<file path="config.mk">
export PLATFORM = ihp-sg13g2
export DESIGN_NAME = button_conditioner
export DESIGN_NICKNAME = d
export VERILOG_FILES = /design/src/rtl/button_pkg.sv /design/src/rtl/button_conditioner_ch.sv /design/src/rtl/button_conditioner.sv
export SDC_FILE = /design/constraint.sdc
export NUM_CORES = 1
export LEC_CHECK = 0
export BUFFER_PORTS_ARGS = -buffer_cell sg13g2_buf_2
export CORE_MARGIN = 17
export CORE_UTILIZATION = 56
export CTS_BUF_LIST = sg13g2_buf_8
export DETAILED_ROUTE_END_ITERATION = 6
export PLACE_DENSITY_LB_ADDON = 0.15
export SLEW_MARGIN = 20
export SYNTH_ARGS = -nofsm -noshare
export SYNTH_HDL_FRONTEND = slang
export SYNTH_SLANG_ARGS = --single-unit
</file>
<file path="constraint.sdc">
create_clock -name clk -period 1.09 [get_ports clk]
set_input_delay 0.0545 -clock clk [delete_from_list [all_inputs] [get_ports clk]]
set_output_delay 0.0545 -clock clk [all_outputs]
set_load 0.1 [all_outputs]
</file>
<file path="src/rtl/button_pkg.sv">
// button_pkg: button index constants and 100 MHz board defaults for the button conditioner.
package button_pkg;
    localparam int BTN_UP    = 0;
    localparam int BTN_LEFT  = 1;
    localparam int BTN_RIGHT = 2;
    localparam int BTN_DOWN  = 3;

    // 10 ms debounce, 500 ms first repeat, 100 ms repeat period at 100 MHz
    localparam int DEBOUNCE_CYCLES_DEF = 1_000_000;
    localparam int REPEAT_DELAY_DEF    = 50_000_000;
    localparam int REPEAT_PERIOD_DEF   = 10_000_000;

    function automatic int max_i(int a, int b);
        return (a > b) ? a : b;
    endfunction
endpackage

</file>
<file path="src/rtl/button_conditioner_ch.sv">
// button_conditioner_ch: one channel - 2-flop sync, stability-counter debounce, press/release pulses.
// Auto-repeat of the press pulse is built only when BUTTON_AUTOREPEAT_EN is defined.
module button_conditioner_ch
    import button_pkg::*;
#(
    parameter int DEBOUNCE_CYCLES = DEBOUNCE_CYCLES_DEF,
    parameter int REPEAT_DELAY    = REPEAT_DELAY_DEF,
    parameter int REPEAT_PERIOD   = REPEAT_PERIOD_DEF
) (
    input  logic clk,
    input  logic resetn,
    input  logic raw_i,
    output logic level_o,
    output logic press_o,
    output logic release_o
);
    localparam int CW = $clog2(DEBOUNCE_CYCLES + 1);

    logic          sync1_q, sync2_q, stable_q, stable_d;
    logic          press_q, press_d, rel_q, rel_d, hit;
    logic [CW-1:0] cnt_q, cnt_d;

    always_comb begin
        hit      = (sync2_q != stable_q) && (cnt_q == CW'(DEBOUNCE_CYCLES - 1));
        cnt_d    = (sync2_q == stable_q || hit) ? '0 : cnt_q + 1'b1;
        stable_d = stable_q ^ hit;
        rel_d    = hit & stable_q;
    end

`ifdef BUTTON_AUTOREPEAT_EN
    localparam int RW = $clog2(max_i(REPEAT_DELAY, REPEAT_PERIOD) + 1);

    logic [RW-1:0] rep_q, rep_d;
    logic          first_q, first_d, rep_hit;

    // a repeat landing on the falling edge is dropped: !hit while stable_q is high
    always_comb begin
        rep_hit = stable_q && !hit &&
                  ((rep_q + 1'b1) == (first_q ? RW'(REPEAT_DELAY) : RW'(REPEAT_PERIOD)));
        rep_d   = (hit || rep_hit || !stable_q) ? '0 : rep_q + 1'b1;
        first_d = hit ? ~stable_q : (first_q & ~rep_hit);
        press_d = (hit & ~stable_q) | rep_hit;
    end

    always_ff @(posedge clk or negedge resetn) begin
        if (!resetn) begin
            rep_q   <= '0;
            first_q <= 1'b0;
        end else begin
            rep_q   <= rep_d;
            first_q <= first_d;
        end
    end
`else
    assign press_d = hit & ~stable_q;
`endif

    always_ff @(posedge clk or negedge resetn) begin
        if (!resetn) begin
            sync1_q  <= 1'b0;
            sync2_q  <= 1'b0;
            stable_q <= 1'b0;
            cnt_q    <= '0;
            press_q  <= 1'b0;
            rel_q    <= 1'b0;
        end else begin
            sync1_q  <= raw_i;
            sync2_q  <= sync1_q;
            stable_q <= stable_d;
            cnt_q    <= cnt_d;
            press_q  <= press_d;
            rel_q    <= rel_d;
        end
    end

    assign level_o   = stable_q;
    assign press_o   = press_q;
    assign release_o = rel_q;
endmodule

</file>
<file path="src/rtl/button_conditioner.sv">
// button_conditioner: N_BUTTONS independent debounced channels with press/release one-shots.
// Optional auto-repeat on button_press via BUTTON_AUTOREPEAT_EN.
module button_conditioner
    import button_pkg::*;
#(
    parameter int N_BUTTONS       = 4,
    parameter int DEBOUNCE_CYCLES = DEBOUNCE_CYCLES_DEF,
    parameter int REPEAT_DELAY    = REPEAT_DELAY_DEF,
    parameter int REPEAT_PERIOD   = REPEAT_PERIOD_DEF
) (
    input  logic                 clk,
    input  logic                 resetn,
    input  logic [N_BUTTONS-1:0] button_raw,
    output logic [N_BUTTONS-1:0] button_level,
    output logic [N_BUTTONS-1:0] button_press,
    output logic [N_BUTTONS-1:0] button_release
);
    for (genvar i = 0; i < N_BUTTONS; i++) begin : g_ch
        button_conditioner_ch #(
            .DEBOUNCE_CYCLES(DEBOUNCE_CYCLES),
            .REPEAT_DELAY   (REPEAT_DELAY),
            .REPEAT_PERIOD  (REPEAT_PERIOD)
        ) u_ch (
            .clk      (clk),
            .resetn   (resetn),
            .raw_i    (button_raw[i]),
            .level_o  (button_level[i]),
            .press_o  (button_press[i]),
            .release_o(button_release[i])
        );
    end
endmodule

</file>
==> metrics, run 1 <==
Metal4 global-route usage 0.0001753; fill cell count 734; post-layout min period ~1200 ps; Tcrit/Tclk final 1.056; Area Growth Syn to Fin 19.98%; mapped cell area about 9000 µm²; Placed Instances ~600; mean post-synth cell area ~18 µm²; initial core utilization 0.5759; most frequent cells in the layout buf_1 (97), dfrbpq_1 (87), xnor2_1 (46), nor3_1 (44), buf_2 (44); H-tree depth 4; share of cells above drive strength 1 0.2182; Metal2 wire length 8107 µm; worst-path fanout max 3; Metal2 Use GR 0.1919; largest net degree at the start of global routing 17; drt pass-1 iters 5; area of the die roughly 26000 µm²; Net Sw Frac 0.1418; Max clock buf depth 2; Worst Max-Slew Pin Slew approximately 240 ps; row cnt 33; cell mode on critical path buf_2; total power 7288 µW; Tap Cells 0; Die Span X between 150 and 200 µm; vias in the first global route 4110; Net Sw Power approximately 1000 µW; Final nets 633; Yosys warnings 1; Buf/Inv on CP 2; Final setup viols 6; Top-Level Pins 18; root buf cell buf_8; first-pass GRT wire length between 20000 and 25000 µm; Die H between 150 and 200 µm; Final Slew Violations 0; diodes inserted 0; detailed placement HPWL ~10000 µm; Cell Int Power 6253 µW; leakage ~0.37 µW; status finished with violations; DR iter-0 viols roughly 210; Comb pwr share 0.027; worst-path cell chain nand4_1 > buf_2 > nor4_2 > buf_2 > nand3b_1 > a221oi_1; DRC 0; Metal4 wire length approximately 230 µm; CTS Buf Count 17; f_max around 870 MHz; Crit path required time 1180 ps; sequential fraction of the synthesis area 0.5361; Routed Antenna Nets 0; worst setup margin -61.50 ps; dpl ws -104.3 ps; Cells after Synth ~510; Metal3 routed WL between 5000 and 6000 µm; most common cell after layout, fill and taps aside buf_1; Hold WC Path Type in2async; VDD IR max approximately 11 mV; RSZ-0062 raised after global routing true; Reg power frac 0.691; gr usage total 0.07412; Final Non-Filler Cells 637; PD cells ~660 nW/µm²; clock group share of total power 0.282; Critical Path End Type flip-flop; routed len/inst approximately 22 µm; max-cap viol count 0; Worst-Skew Late Latency around 230 ps; WL final 14170 µm; max-fanout violation count 1; critical path's slowest cell dfrbpq_2; crit path kind reg2reg; Post-synth top flop dfrbpq_1; IO Port Bufs 17; Crit path depth 6; Worst EP arrival around 1200 ps; vias after detailed routing roughly 4.0k; Reg clk slew, reported paths ~30 ps; Core Area around 16000 µm²; Worst Setup Start Kind flip-flop; failing checks fanout limit, setup timing; multi-input logic area approximately 4000 µm²; R2R depth 6; Synth cell types 29; busiest grt layer Metal2; worst stage delay on the critical path 200 ps; Metal3 usage 0.1135; clock skew about 3.2 ps; CP top delay family simple AND/OR/NAND/NOR gates; CTS tree done; GRT overflow 0; RePlAce Congestion between 0.4 and 0.5; Syn Nets approximately 510; Max-slew headroom 0.9030; Vias/cell approximately 6.2; FF+latch count, synth 100; initial antenna violation count 0; register area around 4900 µm²; Final Hold Vio Count 0; clk sinks 100
-- logic make-up (layout without fill, tap and decap cells) --
family	Yosys count	in the layout	synth area share
AND/OR/NAND/NOR	227	227	0.2464
multiplexers	4	4	0.007943
buffers and inverters	81	212	0.06950
AO/OA/AOI/OAI	32	32	0.04150
XOR/XNOR	62	62	0.09849
flip-flops	100	100	0.5361
-- flip-flops by register name (all words and copies together), names as in the netlist --
| register | count |
|---|---|
| g_ch.u_ch.sync1_q | 4 |
| g_ch.u_ch.press_o | 4 |
| g_ch.u_ch.level_o | 4 |
| g_ch.u_ch.sync2_q | 4 |
| g_ch.u_ch.cnt_q | 80 |
| g_ch.u_ch.release_o | 4 |
-- worst paths after layout --
kind	slack, ps	to	from
setup / recovery	-60	g_ch[0].u_ch.cnt_q[17]$_DFF_PN0_	g_ch[0].u_ch.cnt_q[3]$_DFF_PN0_
hold / removal	170	g_ch[2].u_ch.sync1_q$_DFF_PN0_	resetn
setup reg to reg	-60	g_ch[0].u_ch.cnt_q[17]$_DFF_PN0_	g_ch[0].u_ch.cnt_q[3]$_DFF_PN0_
hold reg to reg	190	g_ch[0].u_ch.sync2_q$_DFF_PN0_	g_ch[0].u_ch.sync1_q$_DFF_PN0_
max in group asynchronous	620	g_ch[1].u_ch.cnt_q[3]$_DFF_PN0_	resetn
min in group clk	190	g_ch[0].u_ch.sync2_q$_DFF_PN0_	g_ch[0].u_ch.sync1_q$_DFF_PN0_
-- layer usage --
layer / part of all wire / vias up
Metal5: 0 / -
Metal4: 0.016 / 0
Metal3: 0.41 / 43
Metal2: 0.57 / 1808
Metal1: - / 2106
-- cells in the mapped netlist (3+ instances only) --
library cell	n	share of area
dfrbpq_1	100	0.54
nor3_1	68	0.068
xnor2_1	46	0.073
buf_1	35	0.028
nand2_1	27	0.021
inv_1	25	0.015
nand4_1	21	0.025
nor4_1	21	0.025
nand3_1	18	0.018
nor2_1	17	0.014
buf_2	16	0.016
xor2_1	16	0.025
a221oi_1	15	0.024
o21ai_1	14	0.014
and3_1	13	0.018
or3_1	13	0.018
and4_1	8	0.013
and2_1	4	0.0040
mux2_1	4	0.0079
nand2b_1	4	0.0040
or2_1	4	0.0040
buf_8	3	0.0077
nor4_2	3	0.0071
or4_1	3	0.0048
-- worst register-to-register path, delay by kind of cell, from the launching register on --
family | cells | stage delay (ps)
compound gates | 1 | 130
simple gates | 3 | 430
flops | 1 | 200
buf+inv | 2 | 260
-- area by class of cell --
cell class / count / area share
sequential: 100 / 0.4490
multi-input combinational: 325 / 0.3648
timing repair buffer: 158 / 0.1312
clock buffer: 17 / 0.03658
inverter: 25 / 0.01241
clock inverter: 12 / 0.005958
-- timing repair --
| action | 4_1_cts | 5_1_grt |
|---|---|---|
| setup buffers | 4 | 12 |
| endpoints found under the setup margin | 36 | 70 |
| hold buffers | 4 | 0 |
| gates resized for setup | 9 | 84 |
| pin swaps | 9 | 51 |
| gates cloned | 0 | 0 |
| hold endpoints to repair | 4 | 0 |
-- through the flow --
step / TNS [ps] / utilization / hold slack (ps) / area, µm²
detailed placement: -451.1 / 0.6144 / 145.6 / 9749
floorplan: -98.54 / - / 86.73 / 9208
finish: -124.3 / 0.6909 / 168.6 / 10960
CTS: -3.929 / 0.6509 / 155.9 / 10330
global route: -3140 / 0.6909 / 156.7 / 10960
global placement: -74.84 / 0.6144 / 145.6 / 9749
-- power groups by stage --
stage | registers [µW] | logic (µW) | clock network [µW]
after CTS | 5030 | 183 | 2110
final | 5030 | 197 | 2060
after detailed placement | 5070 | 174 | 0
after floorplan | 5080 | 69.7 | 0
after global placement | 5070 | 168 | 0
after global routing | 5030 | 217 | 2250
Note: power is estimated with default switching activity, not from simulation.
==> run 2, diff against run 1 <==
--- a/config.mk
+++ b/config.mk
@@ -5,9 +5,10 @@
 export SDC_FILE = /design/constraint.sdc
 export NUM_CORES = 1
 export LEC_CHECK = 0
+export ABC_AREA = 1
 export BUFFER_PORTS_ARGS = -buffer_cell sg13g2_buf_2
 export CORE_MARGIN = 17
-export CORE_UTILIZATION = 56
+export CORE_UTILIZATION = 55
 export CTS_BUF_LIST = sg13g2_buf_8
 export DETAILED_ROUTE_END_ITERATION = 6
 export PLACE_DENSITY_LB_ADDON = 0.15
==> run 2 against run 1 <==
Against the previous run:
- the flow still finishes with violations (fanout limit, setup timing)
- core utilization up 8.4 points
- first-iteration DRC count decreased by 5.2%
- synthesized cell count down 5.5%
- sequential cell count unchanged
- hold slack worse by 82 ps
- register-to-register slack lost 380 ps
- routed wire length decreased by 5.4%
- synthesized area fell by 12%
- clock power is essentially flat
- critical path type unchanged
- critical endpoint is now g_ch[2].u_ch.cnt_q[18]$_DFF_PN0_
==> metrics, run 2 <==
status finished with violations; failing checks fanout limit, setup timing; vias in the first global route between 3k and 4k; initial core utilization 0.5693; GRT overflow 0; Tap Cells 0; CTS tree done; Max clock buf depth 2; clock skew 9.468 ps; post-layout min period 1527 ps; WL final 13400 µm; crit path launch g_ch[2].u_ch.cnt_q[1]$_DFF_PN0_; IO Port Bufs 17; Final Hold Vio Count 0; detailed placement HPWL 8753 µm; R2R depth 15; Sum Neg Setup Slack -11730 ps; drt pass-1 iters 6; clk sinks 100; Syn Nets between 400 and 500; dominant cells by area after synthesis dfrbpq_1 (61%), nor2_1 (9.1%), nor3_1 (7.6%); max-cap viol count 0; Final nets just over 700; Worst-Skew Late Latency approximately 240 ps; Largest Register g_ch.u_ch.cnt_q; vias after detailed routing ~3.8k; Vias/cell 5.353; VDD IR max ~9 mV; Worst Max-Slew Pin Slew about 230 ps; fill cell count between 500 and 600; mean post-synth cell area roughly 17 µm²; Core Area ~14000 µm²; sequential fraction of the synthesis area 0.6095; H-tree depth 4; Critical Path End Type flip-flop; top post-synthesis cells by count nor2_1 (101), dfrbpq_1 (100), nor3_1 (67); FF+latch count, synth 100; worst setup margin -437.4 ps; FF-to-FF Start g_ch[2].u_ch.cnt_q[1]$_DFF_PN0_; utilization after layout 0.7746; diodes inserted 0; worst-path fanout max 3; Yosys warnings 1; crit path kind reg2reg; DRC 0; Reg clk slew, reported paths 30 ps; CP Capture Point g_ch[2].u_ch.cnt_q[18]$_DFF_PN0_; RSZ-0062 raised after global routing true; leakage around 0.27 µW; max-fanout violation count 1; Hold WC Path Type in2async; Tcrit/Tclk final 1.401; Die Span X roughly 150 µm; Worst R2R Setup Slack -440 ps; row cnt 31; Area Growth Syn to Fin 36.05%; Crit path required time ~1200 ps; RR Endpoint g_ch[2].u_ch.cnt_q[18]$_DFF_PN0_; Cells after Synth 478; Max-slew headroom 0.9077; largest area contributor in the netlist dfrbpq_1; Worst EP arrival around 1600 ps; Synth top area share 0.6095; routed len/inst 18.93 µm; share of cells above drive strength 1 0.3446; most common cell after layout, fill and taps aside buf_1; max reg flops 80; Worst Setup Start Kind flip-flop; most frequent cell after synthesis nor2_1; DR iter-0 viols around 200; most frequent cells in the layout buf_1 (148), dfrbpq_1 (86), nor2_1 (70), inv_1 (57), buf_2 (48); dpl cell area just over 9000 µm²; Top-Level Pins 18; gr usage total 0.07949; post-route cell area 10940 µm²; first-pass GRT wire length roughly 22000 µm; mapped cell area between 8000 and 9000 µm²; Die H 154.9 µm; area of the die about 24000 µm²; root buf cell buf_8; Synth cell types 22; RePlAce Congestion about 0.46; Routed Antenna Nets 0; largest net degree at the start of global routing 17; initial antenna violation count 0; Final setup viols between 70 and 80; dpl ws -403.8 ps; Post-synth top flop dfrbpq_1; f_max between 600 and 700 MHz; CTS Buf Count 17; PD cells 670.8 nW/µm²; Final Slew Violations 0
run 2: cell families after synthesis:
logic type                share of synthesized area
AOI/OAI and AO/OA                          0.006772
xor gates and xnor gates                    0.01445
buffers and inverters                       0.05914
DFF                                          0.6095
and+or+nand+nor                              0.3102
run 2: final cells by class:
class / instances / area (µm²) / share of cell area
clock buffer: 17 / 401.0 / 0.03667
clock inverter: 12 / 65.32 / 0.005973
inverter: 66 / 422.8 / 0.03866
multi-input combinational: 296 / 3161 / 0.2890
sequential: 100 / 4924 / 0.4503
timing repair buffer: 217 / 1961 / 0.1794
run 2: repair_timing:
| action | in CTS | in global routing |
|---|---|---|
| setup buffers | 73 | 29 |
| pin swaps | 33 | 38 |
| endpoints found under the setup margin | 64 | 82 |
| endpoints found under the hold margin | 4 | 0 |
| hold buffers | 4 | 0 |
| resized for setup | 64 | 108 |
run 2: worst min-delay path by stage:
stage / depth (start not counted) / endpoint
after global routing: 1 / g_ch[0].u_ch.cnt_q[11]$_DFF_PN0_
after floorplan: 0 / g_ch[0].u_ch.sync1_q$_DFF_PN0_
after global placement: 1 / g_ch[2].u_ch.sync1_q$_DFF_PN0_
after CTS: 1 / g_ch[0].u_ch.cnt_q[11]$_DFF_PN0_
after detailed placement: 1 / g_ch[2].u_ch.sync1_q$_DFF_PN0_
final: 1 / g_ch[0].u_ch.cnt_q[11]$_DFF_PN0_
run 2: where the power goes:
group / internal [µW] / switching, µW / total [µW]
clock network: 1170 / 898 / 2070
registers: 5000 / 14.5 / 5020
logic: 112 / 136 / 248
run 2: stage by stage:
step	cells	hold slack [ps]	power, µW
final	708	86.19	7335
after detailed placement	631	146.3	5250
after floorplan	478	86.73	5130
after global routing	708	90.00	7548
after global placement	631	145.5	5243
after CTS	719	87.37	7339
run 2: per-layer routing:
layer	GRT usage	wire, µm	up-vias
Metal5	0	30	-
Metal4	0	346	6
Metal3	0.1081	4896	69
Metal2	0.2234	8131	1658
Metal1	-	-	2057
run 2: critical path, stage by stage (launching register included):
cell and delay, ps:
dfrbpq_2 190, nand2_2 50, nor2b_2 60, nand2_2 60
nor2b_2 70, nand2_2 60, nor2b_2 70, nand2_2 60
nor2b_2 60, nand4_1 90, buf_2 130, nor4_2 150
nand3_1 170, buf_1 110, nand2_2 40, a21oi_2 30
==> run 3, diff against run 2 <==
--- a/config.mk
+++ b/config.mk
@@ -7,9 +7,12 @@
 export LEC_CHECK = 0
 export ABC_AREA = 1
 export BUFFER_PORTS_ARGS = -buffer_cell sg13g2_buf_2
+export CELL_PAD_IN_SITES_DETAIL_PLACEMENT = 2
+export CELL_PAD_IN_SITES_GLOBAL_PLACEMENT = 2
 export CORE_MARGIN = 17
-export CORE_UTILIZATION = 55
+export CORE_UTILIZATION = 46
 export CTS_BUF_LIST = sg13g2_buf_8
+export CTS_CLUSTER_SIZE = 5
 export DETAILED_ROUTE_END_ITERATION = 6
 export PLACE_DENSITY_LB_ADDON = 0.15
 export SLEW_MARGIN = 20
==> constraint.sdc (replaced) <==
create_clock -name clk -period 1.9 [get_ports clk]
set_input_delay 0.095 -clock clk [delete_from_list [all_inputs] [get_ports clk]]
set_output_delay 0.095 -clock clk [all_outputs]
set_load 0.1 [all_outputs]
==> run 3 against run 2 <==
Against the previous run:
- the flow finishes with violations (fanout limit)
- sequential share of layout area up 9.3 points
- global-route usage fell by 1.2 points
- non-clock buffer count down 141
- final area decreased by 18%
- sequential power fell by 43%
- register-to-register slack improved by 570 ps
- clock power decreased by 42%
- clock skew is 6.7 ps lower
- critical path type unchanged
- largest cell class unchanged
- largest power group unchanged
- highest routed layer is now Metal4
==> metrics, run 3 (synthesized netlist as in run 2, its figures left out) <==
Crit path required time approximately 2000 ps; Area Growth Syn to Fin 12.23%; post-layout min period 1770 ps; IO Port Bufs 17; R2R depth 11; CTS tree done; hold_ws between 150 and 200 ps; GRT overflow 0; Final setup viols 0; Routed Antenna Nets 0; RR Endpoint g_ch[3].u_ch.cnt_q[18]$_DFF_PN0_; CTS Buf Count 17; worst hold path endpoint g_ch[0].u_ch.sync2_q$_DFF_PN0_; Critical Path End Type flip-flop; row cnt 34; Worst-Skew Late Latency about 230 ps; max-cap viol count 0; failing checks fanout limit; DRC 0; clock skew between 2 and 3 ps; root buf cell buf_8; Worst R2R Setup Slack about 130 ps; gr usage total 0.06759; area of the die 27620 µm²; Final nets 563; f_max ~560 MHz; Tap Cells 0; Top-Level Pins 18; Vias/cell ~5.8; fill cell count ~1.1k; diodes inserted 0; DR iter-0 viols between 100 and 150; Die H about 170 µm; CP top delay family simple AND/OR/NAND/NOR gates; WL final around 14000 µm; register area roughly 4900 µm²; Largest Register g_ch.u_ch.cnt_q; Final Slew Violations 0; most common cell after layout, fill and taps aside nor2_1; initial antenna violation count 0; H-tree depth 4; worst-path cell chain nand2_2 > nor3_2 > nand4_1 > nor3_2 > nand3_1 > nor3_2 > nand3_1 > nor3_2 > and2_2 > nor2_1 > nor2_2; drt pass-1 iters 4; initial core utilization 0.4755; worst stage delay on the critical path approximately 200 ps; critical path's slowest cell dfrbpq_1; Sum Neg Setup Slack 0 ps; dpl cell area 8245 µm²; Worst Setup Start Kind flip-flop; vias in the first global route ~3.6k; VDD IR max ~17 mV; Final Hold Vio Count 0; Worst Max-Slew Pin Slew 251.9 ps; cell mode on critical path nor3_2; leakage just over 0.5 µW; status finished with violations; clk sinks 100; Tcrit/Tclk final 0.9316; Reg clk slew, reported paths around 30 ps; crit path kind reg2reg; PD cells 462.1 nW/µm²; FF-to-FF Start g_ch[3].u_ch.cnt_q[0]$_DFF_PN0_; Max-slew headroom 0.8995; vias after detailed routing about 3.3k; Die Span X between 150 and 200 µm; max-fanout violation count 1; Core Area between 15000 and 20000 µm²; most frequent cells in the layout nor2_1 (101), dfrbpq_1 (100), inv_1 (78), nor3_1 (67), buf_1 (52); multi-input logic area 2673 µm²; first-pass GRT wire length about 22000 µm; detailed placement HPWL 9561 µm; HP Start g_ch[0].u_ch.sync1_q$_DFF_PN0_; RePlAce Congestion ~0.48; hold path depth 0; routed len/inst 24.41 µm; largest net degree at the start of global routing 17; Hold WC Path Type reg2reg; worst-path fanout max 5; max reg flops 80; share of cells above drive strength 1 0.1287; Buf/Inv on CP 0; Worst EP arrival approximately 1900 ps; post-route cell area ~9000 µm²; Max clock buf depth 2
run 3: changes by cell type in the layout (fill, tap and decap cells not counted), sizes merged:
| cell | delta |
|---|---|
| buf | -141 |
run 3: where the power goes:
part	switching [µW]	total [µW]	internal, µW
Clock	537	1210	672
Sequential	8.33	2870	2870
Combinational	59.7	85.0	25.2
Total	605	4170	3560
run 3: how the worst max path moves through the flow:
stage / startpoint / endpoint / slack (ps) / cells past startpoint
floorplan: g_ch[1].u_ch.cnt_q[0]$_DFF_PN0_ / g_ch[1].u_ch.cnt_q[18]$_DFF_PN0_ / 340 / 11
global placement: g_ch[3].u_ch.cnt_q[0]$_DFF_PN0_ / g_ch[3].u_ch.cnt_q[18]$_DFF_PN0_ / 120 / 11
detailed placement: g_ch[3].u_ch.cnt_q[0]$_DFF_PN0_ / g_ch[3].u_ch.cnt_q[18]$_DFF_PN0_ / 20 / 11
CTS: g_ch[1].u_ch.cnt_q[0]$_DFF_PN0_ / g_ch[1].u_ch.cnt_q[18]$_DFF_PN0_ / 20 / 11
global route: g_ch[1].u_ch.cnt_q[0]$_DFF_PN0_ / g_ch[1].u_ch.cnt_q[18]$_DFF_PN0_ / -60 / 11
finish: g_ch[3].u_ch.cnt_q[0]$_DFF_PN0_ / g_ch[3].u_ch.cnt_q[18]$_DFF_PN0_ / 130 / 11
run 3: worst register-to-register path: cells and delay by family (launching register included):
kind / cells / stage delay (ps)
and+or+nand+nor: 11 / 1450
DFF: 1 / 200
run 3: per-layer routing:
layer	vias to the layer above	global-route usage	wire length, µm
Metal1	1766	-	-
Metal4	0	0	89
Metal3	21	0.09813	5399
Metal2	1505	0.1827	8351
Metal5	-	0	0
run 3: cell type report:
type	count	area share
Clock inverter	12	0.007241
Multi-Input combinational cell	296	0.2963
Sequential cell	100	0.5430
Inverter	66	0.03982
Timing Repair Buffer	76	0.06919
Clock buffer	17	0.04445
run 3: repair_timing:
action                     CTS  global route
pin swaps                    1            16
hold buffers                 4             0
gates resized for setup      0             3
setup buffers                1            31
setup endpoints to repair    1            16
hold endpoints to repair     4             0
run 3: through the flow:
stage	cells	power [µW]	setup WS, ps	utilization
global placement	502	2981	122.4	0.4878
CTS	536	4195	20.56	0.5196
detailed placement	502	2985	18.05	0.4878
global route	567	4278	-57.87	0.5337
finish	567	4169	130.0	0.5337
floorplan	478	2934	340.4	-
